## src/rtl/inst_fetch.sv

```systemverilog
// -----------------------------------------------------------------------------
// inst_fetch -- sequential instruction fetch unit
//
// Walks a program ROM from address 0 up to LAST. Each fetched word is
// registered together with its address and offered to decode through a
// valid/ready handshake. A redirect (jump) reloads the PC and drops the
// pending slot.
//
// Optional feature (compile-time macro):
//   FETCH_LOOP_EN  - after capturing address LAST, reload PC=0 and keep
//                    fetching forever instead of stopping in DONE.
//
// Ports:
//   refresh_clk   in   clock, all state updates on rising edge
//   rst_i         in   asynchronous active-high reset
//   start_i       in   start pulse (honoured in IDLE only)
//   jump_i        in   redirect request (honoured in FETCH only)
//   jump_addr_i   in   [A]      redirect target
//   addr_o        out  [A]      ROM address (the PC register)
//   data_i        in   [W_INST] ROM word for addr_o, same cycle
//   inst_o        out  [W_INST] registered instruction to decode
//   inst_pc_o     out  [A]      address inst_o came from
//   inst_valid_o  out  inst_o / inst_pc_o valid
//   inst_ready_i  in   decode accepts the instruction this cycle
//   done_o        out  sequence complete
// -----------------------------------------------------------------------------

package affine;
    localparam int A      = 8;
    localparam int W_INST = 32;
endpackage

module inst_fetch #(
    parameter int A      = affine::A,
    parameter int W_INST = affine::W_INST,
    parameter int LAST   = 3
) (
    input  logic              refresh_clk,
    input  logic              rst_i,
    input  logic              start_i,
    input  logic              jump_i,
    input  logic [A-1:0]      jump_addr_i,
    output logic [A-1:0]      addr_o,
    input  logic [W_INST-1:0] data_i,
    output logic [W_INST-1:0] inst_o,
    output logic [A-1:0]      inst_pc_o,
    output logic              inst_valid_o,
    input  logic              inst_ready_i,
    output logic              done_o
);

    typedef enum logic [1:0] {
        IDLE  = 2'd0,
        FETCH = 2'd1,
        DONE  = 2'd2
    } state_t;

    localparam logic [A-1:0] LAST_PC = A'(LAST);

    state_t              state_q, state_d;
    logic [A-1:0]        pc_q, pc_d;
    logic [W_INST-1:0]   inst_q, inst_d;
    logic [A-1:0]        inst_pc_q, inst_pc_d;
    logic                valid_q, valid_d;
    logic                done_q, done_d;
    logic                slot_free;

    // The output register can take a new word if it is empty or is being
    // handed to decode in this very cycle.
    assign slot_free = !valid_q || inst_ready_i;

    always_comb begin
        state_d   = state_q;
        pc_d      = pc_q;
        inst_d    = inst_q;
        inst_pc_d = inst_pc_q;
        valid_d   = valid_q;
        // done_o is a registered view of the DONE state, so it rises the
        // cycle after the state has moved to DONE.
        done_d    = (state_q == DONE);

        case (state_q)
            IDLE: begin
                if (start_i) begin
                    state_d = FETCH;
                    pc_d    = '0;
                end
            end

            FETCH: begin
                if (jump_i) begin
                    // Redirect wins over any capture (including LAST); the
                    // pending word, handshaked or not, is dropped.
                    pc_d    = jump_addr_i;
                    valid_d = 1'b0;
                end else if (slot_free) begin
                    inst_d    = data_i;
                    inst_pc_d = pc_q;
                    valid_d   = 1'b1;
                    if (pc_q == LAST_PC) begin
`ifdef FETCH_LOOP_EN
                        pc_d = '0;
`else
                        // PC parks on LAST; the captured word stays valid
                        // until decode takes it in DONE.
                        state_d = DONE;
`endif
                    end else begin
                        pc_d = pc_q + A'(1);
                    end
                end
            end

            DONE: begin
                if (valid_q && inst_ready_i) begin
                    valid_d = 1'b0;
                end
            end

            default: begin
                state_d = IDLE;
            end
        endcase
    end

    always_ff @(posedge refresh_clk or posedge rst_i) begin
        if (rst_i) begin
            state_q   <= IDLE;
            pc_q      <= '0;
            inst_q    <= '0;
            inst_pc_q <= '0;
            valid_q   <= 1'b0;
            done_q    <= 1'b0;
        end else begin
            state_q   <= state_d;
            pc_q      <= pc_d;
            inst_q    <= inst_d;
            inst_pc_q <= inst_pc_d;
            valid_q   <= valid_d;
            done_q    <= done_d;
        end
    end

    assign addr_o       = pc_q;
    assign inst_o       = inst_q;
    assign inst_pc_o    = inst_pc_q;
    assign inst_valid_o = valid_q;
    assign done_o       = done_q;

endmodule

```

## config.mk

```make
export PLATFORM = asap7
export DESIGN_NAME = inst_fetch
export DESIGN_NICKNAME = d
export VERILOG_FILES = /design/src/rtl/inst_fetch.sv
export SDC_FILE = /design/constraint.sdc
export NUM_CORES = 1
export LEC_CHECK = 0
export BUFFER_PORTS_ARGS = -buffer_cell BUFx4_ASAP7_75t_R
export CAP_MARGIN = 5
export CELL_PAD_IN_SITES_DETAIL_PLACEMENT = 2
export CELL_PAD_IN_SITES_GLOBAL_PLACEMENT = 2
export CORE_MARGIN = 1
export CORE_UTILIZATION = 28
export CORNER = WC
export DETAILED_ROUTE_END_ITERATION = 6
export PLACE_DENSITY = 0.67
export SYNTH_ARGS = -nofsm -noshare
export SYNTH_HDL_FRONTEND = slang
export SYNTH_SLANG_ARGS = --single-unit
```

## constraint.sdc

```tcl
# times in ps, capacitances in fF
create_clock -name refresh_clk -period 485 [get_ports refresh_clk]
set_input_delay 72.75 -clock refresh_clk [delete_from_list [all_inputs] [get_ports refresh_clk]]
set_output_delay 72.75 -clock refresh_clk [all_outputs]
set_load 1 [all_outputs]
```

## asap7_excerpts/config.mk

```make
# From asap7/config.mk (excerpt)
# The design's config.mk overrides what is set with ?=.
export DONT_USE_CELLS          = *x1p*_ASAP7* *xp*_ASAP7*
export DONT_USE_CELLS          += SDF* ICG*
export IO_PLACER_H             ?= M4
export IO_PLACER_V             ?= M5
export MIN_ROUTING_LAYER       ?= M2
export MIN_CLK_ROUTING_LAYER   ?= M4
export MAX_ROUTING_LAYER       ?= M7
```

## asap7_excerpts/tech.lef

```lef
# From asap7/lef/asap7_tech_1x_201209.lef (excerpt)
LAYER M2
  TYPE ROUTING ;
  DIRECTION HORIZONTAL ;
  WIDTH 0.018 ;
  PITCH 0.045 0.036 ;
END M2
LAYER M3
  TYPE ROUTING ;
  DIRECTION VERTICAL ;
  PITCH 0.036 ;
  WIDTH 0.018 ;
END M3
LAYER M4
  TYPE ROUTING ;
  DIRECTION HORIZONTAL ;
  PITCH 0.048 ;
  WIDTH 0.024 ;
END M4
LAYER M5
  TYPE ROUTING ;
  DIRECTION VERTICAL ;
  PITCH 0.048 ;
  WIDTH 0.024 ;
END M5
LAYER M6
  TYPE ROUTING ;
  DIRECTION HORIZONTAL ;
  PITCH 0.064 ;
  WIDTH 0.032 ;
END M6
LAYER M7
  TYPE ROUTING ;
  DIRECTION VERTICAL ;
  PITCH 0.064 ;
  WIDTH 0.032 ;
  TYPE ROUTING ;
  DIRECTION VERTICAL ;
END M7
# From asap7/lef/asap7sc7p5t_28_R_1x_220121a.lef (excerpt)
SITE asap7sc7p5t
  CLASS CORE ;
  SIZE 0.054 BY 0.270 ;
END asap7sc7p5t
```

## asap7_excerpts/setRC.tcl

```tcl
# From asap7/setRC.tcl (excerpt)
# kohm/um and fF/um, for estimates until the routed wires are extracted.
set_layer_rc -layer M2 -resistance 4.62311E-02 -capacitance 1.84542E-01
set_layer_rc -layer M3 -resistance 3.63251E-02 -capacitance 1.53955E-01
set_layer_rc -layer M4 -resistance 2.03083E-02 -capacitance 1.89434E-01
set_layer_rc -layer M5 -resistance 1.93005E-02 -capacitance 1.71593E-01
set_layer_rc -layer M6 -resistance 1.18619E-02 -capacitance 1.76146E-01
set_layer_rc -layer M7 -resistance 1.25311E-02 -capacitance 1.47030E-01
set_wire_rc -signal -resistance 3.23151E-02 -capacitance 1.73323E-01
set_wire_rc -clock -resistance 5.13971E-02 -capacitance 1.44549E-01
```

## asap7_excerpts/cells.lib

```liberty
/* An excerpt, not the whole library; the values are those that the flow read. Cells: for some kinds
   of gate, the type with the most instances after synthesis of the first run. Some cells of the
   worst setup path after synthesis of the first run are included. Delay tables are given for some
   arcs of that path, cut to the rows and columns near its slews and loads. Where several tables fit
   an arc's edges, the slowest sets its delay; tables that set no delay on this path are left out.
   The other tables are samples, cut to their first index points. All files have the units and
   conditions of the first. Everything else is left out. */
/* asap7/lib/NLDM/asap7sc7p5t_AO_RVT_SS_nldm_211120.lib.gz */
library (asap7sc7p5t_AO_RVT_SS_nldm_211120) {
  delay_model : table_lookup;
  capacitive_load_unit (1,ff);
  leakage_power_unit : "1pW";
  time_unit : "1ps";
  voltage_unit : "1V";
  nom_temperature : 100;
  nom_voltage : 0.63;
  operating_conditions (PVT_0P63V_100C) {
    process : 1;
    temperature : 100;
    voltage : 0.63;
  }
  lu_table_template (delay_template_7x7_x1) {
    variable_1 : input_net_transition;
    variable_2 : total_output_net_capacitance;
  }
  cell (AO32x1_ASAP7_75t_R) {
    area : 0.11664;
    pin (Y) {
      direction : output;
      function : "(A1 * A2 * A3) + (B1 * B2)";
      timing () {
        related_pin : "A3";
        timing_sense : positive_unate;
        timing_type : combinational;
        when : "(A1 * A2 * B1 * !B2)";
        cell_rise (delay_template_7x7_x1) {
          index_1 ("5, 10, 20");
          index_2 ("0.72, 1.44, 2.88");
          values ( \
            "33.3711, 39.2808, 49.5612", \
            "34.5884, 40.4984, 50.7772", \
            "36.7287, 42.633, 52.9088" \
          );
        }
      }
    }
    pin (A1) {
      direction : input;
      capacitance : 0.466978;
    }
    pin (A2) {
      direction : input;
      capacitance : 0.382854;
    }
    pin (A3) {
      direction : input;
      capacitance : 0.431154;
    }
    pin (B1) {
      direction : input;
      capacitance : 0.415392;
    }
    pin (B2) {
      direction : input;
      capacitance : 0.373094;
    }
  }
}
/* asap7/lib/NLDM/asap7sc7p5t_INVBUF_RVT_SS_nldm_220122.lib.gz */
library (asap7sc7p5t_INVBUF_RVT_SS_nldm_211120) {
  lu_table_template (delay_template_7x7_x1) {
    variable_1 : input_net_transition;
    variable_2 : total_output_net_capacitance;
  }
  cell (BUFx6f_ASAP7_75t_R) {
    area : 0.1458;
    pin (Y) {
      direction : output;
      function : "A";
      timing () {
        related_pin : "A";
        timing_sense : positive_unate;
        timing_type : combinational;
        cell_fall (delay_template_7x7_x1) {
          index_1 ("40, 80, 160");
          index_2 ("2.88, 5.76");
          values ( \
            "35.6888, 39.0962", \
            "45.8207, 49.4843", \
            "59.1864, 63.2342" \
          );
        }
      }
    }
    pin (A) {
      direction : input;
      capacitance : 1.11924;
    }
  }
  cell (INVx1_ASAP7_75t_R) {
    area : 0.04374;
    leakage_power () {
      value : 707.158;
    }
    pin (Y) {
      direction : output;
      function : "!A";
    }
    pin (A) {
      direction : input;
      capacitance : 0.578766;
    }
  }
}
/* asap7/lib/NLDM/asap7sc7p5t_OA_RVT_SS_nldm_211120.lib.gz */
library (asap7sc7p5t_OA_RVT_SS_nldm_211120) {
  lu_table_template (delay_template_7x7_x1) {
    variable_1 : input_net_transition;
    variable_2 : total_output_net_capacitance;
  }
  power_lut_template (power_template_7x7_x1) {
    variable_1 : input_transition_time;
    variable_2 : total_output_net_capacitance;
  }
  cell (OA21x2_ASAP7_75t_R) {
    area : 0.10206;
    leakage_power () {
      value : 2495.68;
    }
    pin (Y) {
      direction : output;
      function : "(A1 * B) + (A2 * B)";
      internal_power () {
        related_pin : "B";
        when : "(!A1 * A2)";
        rise_power (power_template_7x7_x1) {
          index_1 ("5, 10");
          index_2 ("1.44, 2.88, 5.76");
          values ( \
            "0.137654, 0.143701, 0.149335", \
            "0.135728, 0.141562, 0.147293" \
          );
        }
      }
    }
    pin (A1) {
      direction : input;
      capacitance : 0.513005;
    }
    pin (A2) {
      direction : input;
      capacitance : 0.542924;
    }
    pin (B) {
      direction : input;
      capacitance : 0.531608;
    }
  }
  cell (OAI21x1_ASAP7_75t_R) {
    area : 0.11664;
    pin (Y) {
      direction : output;
      function : "(!A1 * !A2) + (!B)";
      timing () {
        related_pin : "B";
        timing_sense : negative_unate;
        timing_type : combinational;
        when : "(!A1 * A2)";
        cell_rise (delay_template_7x7_x1) {
          index_1 ("10, 20, 40, 80");
          index_2 ("0.72, 1.44, 2.88");
          values ( \
            "10.0021, 12.4443, 17.2734", \
            "13.127, 16.0985, 20.9088", \
            "17.3281, 21.4782, 27.9025", \
            "22.5273, 28.4069, 37.5461" \
          );
        }
      }
    }
    pin (A1) {
      direction : input;
      capacitance : 1.02824;
    }
    pin (A2) {
      direction : input;
      capacitance : 0.874367;
    }
    pin (B) {
      direction : input;
      capacitance : 1.16756;
    }
  }
}
/* asap7/lib/NLDM/asap7sc7p5t_SEQ_RVT_SS_nldm_220123.lib */
library (asap7sc7p5t_SEQ_RVT_SS_nldm_220123) {
  lu_table_template (delay_template_7x7) {
    variable_1 : input_net_transition;
    variable_2 : total_output_net_capacitance;
  }
  power_lut_template (passive_power_template_7x1) {
    variable_1 : input_transition_time;
  }
  cell (DFFASRHQNx1_ASAP7_75t_R) {
    area : 0.37908;
    leakage_power () {
      value : 4004.39;
    }
    pin (QN) {
      direction : output;
      function : "IQN";
      timing () {
        related_pin : "CLK";
        timing_sense : non_unate;
        timing_type : rising_edge;
        cell_fall (delay_template_7x7) {
          index_1 ("5, 10, 20");
          index_2 ("0.72, 1.44, 2.88");
          values ( \
            "80.3453, 89.6984, 103.894", \
            "82.1774, 91.5516, 105.75", \
            "85.879, 95.2297, 109.433" \
          );
        }
      }
    }
    pin (CLK) {
      direction : input;
      capacitance : 0.433982;
      internal_power () {
        when : "(!D * !RESETN * !SETN * !QN)";
        rise_power (passive_power_template_7x1) {
          index_1 ("5, 10");
          values ( \
            "0.212268, 0.210696" \
          );
        }
      }
    }
    pin (D) {
      direction : input;
      capacitance : 0.527811;
    }
    pin (RESETN) {
      direction : input;
      capacitance : 0.704025;
    }
    pin (SETN) {
      direction : input;
      capacitance : 1.02641;
    }
    ff (IQN,IQNN) {
      clear : "!SETN";
      clocked_on : "CLK";
      next_state : "!D";
      preset : "!RESETN";
    }
  }
}
/* asap7/lib/NLDM/asap7sc7p5t_SIMPLE_RVT_SS_nldm_211120.lib.gz */
library (asap7sc7p5t_SIMPLE_RVT_SS_nldm_211120) {
  lu_table_template (delay_template_7x7_x1) {
    variable_1 : input_net_transition;
    variable_2 : total_output_net_capacitance;
  }
  cell (OR2x2_ASAP7_75t_R) {
    area : 0.08748;
    leakage_power () {
      value : 1874.86;
    }
    pin (Y) {
      direction : output;
      function : "(A) + (B)";
    }
    pin (A) {
      direction : input;
      capacitance : 0.473034;
    }
    pin (B) {
      direction : input;
      capacitance : 0.486821;
    }
  }
  cell (OR5x1_ASAP7_75t_R) {
    area : 0.11664;
    pin (Y) {
      direction : output;
      function : "(A) + (B) + (C) + (D) + (E)";
      timing () {
        related_pin : "D";
        timing_sense : positive_unate;
        timing_type : combinational;
        cell_fall (delay_template_7x7_x1) {
          index_1 ("10, 20, 40");
          index_2 ("2.88, 5.76");
          values ( \
            "88.9359, 107.023", \
            "90.896, 108.955", \
            "94.1743, 112.245" \
          );
        }
      }
    }
    pin (A) {
      direction : input;
      capacitance : 0.483058;
    }
    pin (B) {
      direction : input;
      capacitance : 0.434739;
    }
    pin (C) {
      direction : input;
      capacitance : 0.433194;
    }
    pin (D) {
      direction : input;
      capacitance : 0.434474;
    }
    pin (E) {
      direction : input;
      capacitance : 0.47167;
    }
  }
}
```

Cells and area after synthesis of the first run, for the excerpt's cell types
- instances and area (library cell ; number ; area (µm²)):
    INVx1 ; 59 ; 2.581
    DFFASRHQNx1 ; 52 ; 19.712
    OA21x2 ; 43 ; 4.389
    OR2x2 ; 34 ; 2.974
    AO32x1 ; 7 ; 0.816
    OR5x1 ; 3 ; 0.350
    BUFx6f ; 2 ; 0.292
    OAI21x1 ; 2 ; 0.233
    types not in the excerpt (22) ; 73 ; 7.100
    total ; 275 ; 38.447

Cell delays on the worst setup path before layout of the first run
Ideal clock, no wire load.
- kind: register to register
- launch clock arrival: 0.0 ps
- arcs (library cell ; timing arc ; edges ; input slew (ps) ; load capacitance (fF) ; arc delay (ps) ; arrival at the output (ps)):
    DFFASRHQNx1 ; CLK -> QN ; rise -> fall ; 0.0 ; 1.12 ; 83.7 ; 83.7
    BUFx6f ; A -> Y ; fall -> fall ; 40.5 ; 5.66 ; 39.1 ; 122.8
    OR5x1 ; D -> Y ; fall -> fall ; 17.5 ; 3.73 ; 95.7 ; 218.5
    OR5x1 ; E -> Y ; fall -> fall ; 57.3 ; 1.17 ; 83.4 ; 301.9
    OAI21x1 ; B -> Y ; fall -> rise ; 31.3 ; 0.43 ; 14.0 ; 316.0
    AO32x1 ; A3 -> Y ; rise -> rise ; 19.7 ; 0.59 ; 35.6 ; 351.5
    BUFx3 ; A -> Y ; rise -> rise ; 19.8 ; 0.53 ; 24.7 ; 376.3
- arrival time: 376.3 ps
- required time: 452.0 ps
- setup slack: 75.8 ps

==> results of run 1 <==
==> final cells by class <==
type,count,area [um2]
sequential,52,19.7
tap,86,2.51
multi-input combinational,138,14.0
tie,52,2.27
inverter,59,2.60
timing repair buffer,105,10.5
fill,859,83.3
clock buffer,5,0.510
==> placed cells by master, fill, tap and decap left out, drive strengths merged, types with 3 or more instances in the layout <==
cell type,Yosys,layout
TIEHI,1,52
OA21,43,43
AND4,4,4
AND3,4,4
NOR2,4,4
DFFASRHQN,52,52
BUF,25,110
AO32,7,7
OR5,3,3
INV,59,59
NAND2,8,8
OR2,34,34
AO21,10,10
==> final timing paths <==
check	to	from
setup / recovery	addr_o[4]	state_q[0]
hold / removal	inst_o[20]	rst_i
setup reg to reg	addr_o[4]	state_q[0]
hold reg to reg	inst_pc_o[7]	inst_pc_o[7]
max in group asynchronous	inst_o[12]	rst_i
min in group refresh_clk	inst_valid_o	inst_ready_i
==> state kept, by name (all words and copies together) (netlist names) <==
name,cells
inst_o,32
addr_o,8
inst_valid_o,1
inst_pc_o,8
state_q,2
done_o,1
==> cells by family after synthesis <==
group	count (synthesis)
flip-flops	52
AO/OA/AOI/OAI	72
other	1
buffers and inverters	84
AND/OR/NAND/NOR	66
==> worst max-delay path: cells and delay by family, from the launching register on <==
kind	cells	cell delay [ps]
AOI/OAI and AO/OA	3	218
DFF	1	94
buffers and inverters	1	50
and+or+nand+nor	1	24
==> per-layer routing <==
layer  vias up  GRT usage  wire length [um]
M2        1590      0.153               412
M7           -          0                 0
M3         172      0.115               422
M1        1089          -                 -
M5           0     0.0193                36
M4          48     0.0223                79
M6           0          0                 0
==> per-stage QoR <==
step / power [mW] / instance area [um2] / std cells / utilization / hold slack (ps)
after global placement: 0.303 / 51.6 / 492 / 0.381 / 105
after floorplan: 0.244 / 40.7 / 326 / - / 97.9
after detailed placement: 0.304 / 51.6 / 492 / 0.381 / 106
final: 0.343 / 52.1 / 497 / 0.385 / 26.9
after global routing: 0.358 / 52.1 / 497 / 0.385 / 26.7
after CTS: 0.347 / 52.1 / 497 / 0.385 / 27.7
==> power groups by stage <==
stage / Combinational [mW] / Sequential (mW) / Clock (mW)
global placement: 0.161 / 0.142 / 0
global route: 0.169 / 0.141 / 0.0476
CTS: 0.162 / 0.140 / 0.0448
detailed placement: 0.161 / 0.143 / 0
floorplan: 0.104 / 0.141 / 0
finish: 0.160 / 0.140 / 0.0429
==> results, run 1 <==
- The count of max-cap constraint violations is 0.
- In this run the static leakage power is 498 nW.
- The achievable frequency is 2400 MHz.
- For this configuration, the core starts out at a cell density of 0.284.
- The share of synthesized area occupied by flip-flops and latches is 0.513.
- For this design the total switching power over the nets is 0.110 mW.
- The power density normalized to cell area is 6580 mW/mm2.
- The slew of the pin with the lowest slew margin is 144 ps.
- The number of placement rows is 43.
- The placer's final routability congestion estimate is 0.516.
- STA puts the critical path data arrival time at 472 ps.
- The post-CTS setup buffer count is 0.
- Across every metal layer, demand over resource in global routing totals 0.0630.
- The number of iterations in the first detailed-routing pass is 2.
- The H-tree generated during clock tree synthesis spans 2 levels.
- The peak per-stage delay on the critical path is 94 ps.
- Of the post-synthesis cell area, the dominant cell type holds 0.513.
- The repair_antennas step left the layout with diodes totalling 0.
- Of the total synthesized cell area, the portion taken by XOR and XNOR cells is 0.
- Setup repair after global routing left no endpoint under its margin.
- The setup slack of the critical path after layout is 68.5 ps.
- The worst setup path is launched from a register.
- The endpoint type of the worst setup path is a register.
- The fraction of synthesis flops using an asynchronous set or reset pin is 1.00.
- The HPWL after detailed placement is 717 um.
- The hold buffer count at cts is 0.
- The post-synthesis cell count is 275.
- The routed length per placed instance is 1.91 um.
- The synthesized design contains 52 register bits.
- The area overhead of the layout relative to synthesis is 35.6%.
- Of the cells placed in the final design, the portion with a size suffix greater than 1 is 0.472.
- The peak supply drop is 1.76 mV.
- The clock root buffer master is BUFx4.
- The most used flip-flop cell after synthesis is DFFASRHQNx1.
- The top-level port count is 95.
- The routed wire length is 951 um.
- The number of buffers added by the clock tree synthesis step is 5.
- Detailed routing inserted a total of 2899 vias.
- Of all cell types, the one taking the most synthesized area is DFFASRHQNx1.
- The portion of total power attributed to the clock network is 0.125.
- The count of buffers added on input and output ports is 94.
- The tightest min-delay check is of the input port to async pin type.
- The total global routing overflow is 0.
- The number of global-route vias before repair is 2844.
- The via count normalized by instance count is 5.83.
- The number of remaining DRC errors is 0.
- For the final routed database, the setup TNS stands at 0 ps.
- Of the total synthesized cell area, the portion taken by full adders, half adders and majority gates is 0.
- The mapped cell area is 38.4 um2.
- For this run, the number of Yosys warnings is 1.
- The max-slew violation count was 0.
- Dividing the final minimum period by the clock period gives 0.859.
- The signal on the critical path passes through BUFx2, NOR2x1, AO221x1, AOI21x1, AO32x1.
- Measured along the x axis, the die boundary spans 13.7 um.
- The hold violation count in the final report came to 0.
- No sink is reached through more buffers than the 2 on the longest clock path.
- Sorting the synthesized cells by how often they occur yields INVx1, DFFASRHQNx1, OA21x2.
- The number of distinct library cell variants in the gate-level netlist after synthesis is 30.
- For this run, the post-layout net count is 458.
- The die boundary height is 13.7 um.
- The number of routed nets with antenna violations is 0.
- The area enclosed by the die boundary is 188 um2.
- The worst path in the final design needs a cycle of 416 ps, including I/O delays and setup.
- The worst slack after detailed placement is 77.8 ps.
- The share of the synthesized area in compound gates (AO/OA/AOI/OAI) was 0.206.
- The initial DRC count is 84.
- The internal power of the cells totals 0.232 mW.
- The tightest slew margin relative to the limit is 0.550.
- The critical path is of the register to register type.
- At the worst endpoint, the required time is 541 ps.
- The maximum fanout encountered on the critical timing path is 10.
- The total clock sinks is 52.
- The main combinational cell family by area after synthesis is compound AO/OA/AOI/OAI gates.
- The cell depth of the worst flop-to-flop path is 5.
- The core region is 135 um2.
- Across all register-to-register paths, the minimum setup slack is 69 ps.
- The run finished with clean final reports.
- Of the total power, registers draw 0.408.
- The leading cell type by number of instances after synthesis is INVx1.
- The first global-routing pass estimated 1520 um of wire.
- The proportion of power drawn by combinational gates is 0.467.
- The count of final setup violators is 0.
- Entering global routing, the biggest net connects 40 pins.
- The post-CTS resize count is 0.
- The clock edge transition at the registers on the reported setup and hold paths is 41 ps.
- The insertion delay to the later sink of the worst-skew pair is 84 ps.
- Of the total power, the share spent switching nets is 0.320.
- Clock skew on the completed layout was measured at 6.31 ps.
- The worst-path cell with the longest stage delay is DFFASRHQNx1.
- TritonCTS built the clock tree.
- Of the total synthesized cell area, the portion taken by AND, OR, NAND and NOR gates is 0.158.
- The average instance area after synthesis is 0.140 um2.
- By area the synthesized netlist is led by DFFASRHQNx1, OA21x2, OR2x2, INVx1, BUFx2.
Power figures use the tool's default switching activity.
==> run 2, diff against run 1 <==
Settings changed: RECOVER_POWER from default to 25.
==> run 2 against run 1 <==
Global-route usage unchanged. Fmax grew 0.47%. Core utilization about the same. Power is essentially flat. Critical path type unchanged.
==> results, run 2 (synthesized netlist as in run 1, its figures left out) <==
- The flow ran to the end, and the final reports show no timing, DRC or antenna violations.
- The buffer levels on the longest clock path came to 2 (unchanged).
- The overall die width was 13.7 um (unchanged).
- The count of final setup violators came to 0 (unchanged).
- The worst path required time came to 541 ps (about the same).
- The achievable frequency is 2410 MHz (+0.47%).
- The post-CTS setup buffer count was 0 (unchanged).
- The initial DRC count is 100 (+19%).
- The area enclosed by the die boundary came to 188 um2 (unchanged).
- The routed length per placed instance was 1.91 um (unchanged).
- The library cell used most frequently in the layout, excluding fill and tap cells, is BUFx4.
- The pin count of the biggest net entering global routing is 40 (unchanged).
- The maximum fanout encountered on the critical timing path is 10 (unchanged).
- The setup slack of the critical path after layout is 70.4 ps (+1.93 ps).
- The placer's final routability congestion estimate is 0.516 (unchanged).
- The critical path launch point type is a register.
- The number of buffers added by the clock tree synthesis step is 5 (unchanged).
- The number of global-route vias before repair is 2844 (unchanged).
- The total number of nets in the final design came to 458 (unchanged).
- The tree is rooted in a BUFx4.
- The insertion delay to the later sink of the worst-skew pair is 84 ps (about the same).
- The worst setup path is of the register to register kind.
- The total negative slack for setup checks is 0 ps (unchanged).
- The peak supply drop is 1.76 mV (-0.19%).
- The slew of the pin with the lowest slew margin came to 281 ps (+137 ps).
- The total global routing overflow is 0 (unchanged).
- The share of post-route cells with drive strength above 1 was 0.470 (-0.00243).
- The number of flip-flops under the largest register name came to 32 (unchanged).
- The deepest level of the CTS H-tree is 2 (unchanged).
- The setup clock skew after layout is 6.36 ps (+0.0560 ps).
- The hold violation count in the final report was 0 (unchanged).
- The die boundary height was 13.7 um (unchanged).
- The via count normalized by instance count is 5.80 (-0.52%).
- The worst slack on hold paths is 38.0 ps (+11.1 ps).
- The number of remaining DRC errors came to 0 (unchanged).
- The HPWL after detailed placement is 717 um (unchanged).
- The library cells used most frequently in the layout, excluding fill and tap cells, are BUFx4, INVx1, DFFASRHQNx1, TIEHIx1, OA21x2.
- The number of routed nets with antenna violations was 0 (unchanged).
- The global-route total usage across every layer is 0.0630 (unchanged).
- The class of the tightest hold or removal check is input port to register.
- The count of max-cap constraint violations is 0 (unchanged).
- The clock edge transition at the registers on the reported setup and hold paths is 41 ps (about the same).
- The hold buffer count at cts was 0 (unchanged).
- The signal arrival time at the worst endpoint is 470 ps (-2 ps).
- The final cycle utilization of the critical path was 0.855 (-0.00398).
- The static leakage came to 497 nW (-0.31%).
- The top-level port count was 95 (unchanged).
- The max-slew violation count is 0 (unchanged).
- The tightest slew margin relative to the limit was 0.123 (-0.427).
- The final critical delay including setup and external delays is 415 ps (-1.93 ps).
- The number of placement rows was 43 (unchanged).
- The number of diodes added for antenna fixing is 0 (unchanged).
- The number of iterations in the first detailed-routing pass is 2 (unchanged).
- The area overhead of the layout relative to synthesis is 35.4%.
- The power density normalized to cell area is 6580 mW/mm2 (about the same).
- The worst setup path is captured at a register.
- The wire length of the first global-routing pass is 1520 um (unchanged).
- The starting density of the core came to 0.284 (unchanged).
- Setup repair after global routing left no endpoint under its margin.
- The routed wire length is 951 um (unchanged).
- The share of the core filled with cells came to 0.384 (-0.000430).
- The post-CTS resize count is 0 (unchanged).
- The total chip power came to 0.343 mW (about the same).
- The total clock sinks was 52 (unchanged).
- The detailed-route via count is 2884 (-0.52%).
- The core area is 135 um2 (unchanged).
- The count of port buffers added during placement was 94 (unchanged).
- The TritonCTS clock tree is built.
- The worst slack after detailed placement is 77.8 ps (unchanged).
-- run 2: changes by cell type in the layout (fill, tap and decap cells not counted) --
cell   change
BUFx2      +1
INVx2      -1
BUFx5      -1
INVx1      +1
-- run 2: area by class of cell --
class | instances | area, um2
Tie cell | 52 | 2.27
Multi-Input combinational cell | 138 | 14.0
Fill cell | 857 | 83.4
Clock buffer | 5 | 0.510
Timing Repair Buffer | 105 | 10.5
Inverter | 59 | 2.58
Tap cell | 86 | 2.51
Sequential cell | 52 | 19.7
-- run 2: layer usage --
metal | GRT usage | wire length [um] | vias up
M7 | 0 | 0 | -
M6 | 0 | 0 | 0
M5 | 0.0193 | 36 | 0
M4 | 0.0223 | 77 | 48
M3 | 0.115 | 423 | 164
M2 | 0.153 | 412 | 1583
M1 | - | - | 1089
-- run 2: power by group --
part / internal (mW) / switching [mW]
Clock: 0.0147 / 0.0280
Combinational: 0.0903 / 0.0692
Sequential: 0.127 / 0.0124
-- run 2: worst paths after layout --
kind,from,endpoint,slack [ps],cells past startpoint
min in group asynchronous,rst_i,inst_o[20],69,2
setup / recovery,state_q[0],addr_o[4],70,5
hold / removal,inst_ready_i,inst_valid_o,38,3
setup reg to reg,state_q[0],addr_o[4],70,5
hold reg to reg,inst_pc_o[7],inst_pc_o[7],105,2
max in group asynchronous,rst_i,inst_o[12],196,3
-- run 2: critical path, stage by stage (launching register included) --
cell	delay, ps
DFFASRHQNx1	94
BUFx2	50
NOR2x1	24
AO221x1	87
AOI21x1	75
AO32x1	54
-- run 2: metrics by stage --
| step | instances | area, um2 |
|---|---|---|
| after detailed placement | 492 | 51.6 |
| final | 497 | 52.1 |
| after floorplan | 326 | 40.7 |
| after global routing | 497 | 52.1 |
| after global placement | 492 | 51.6 |
| after CTS | 497 | 52.1 |
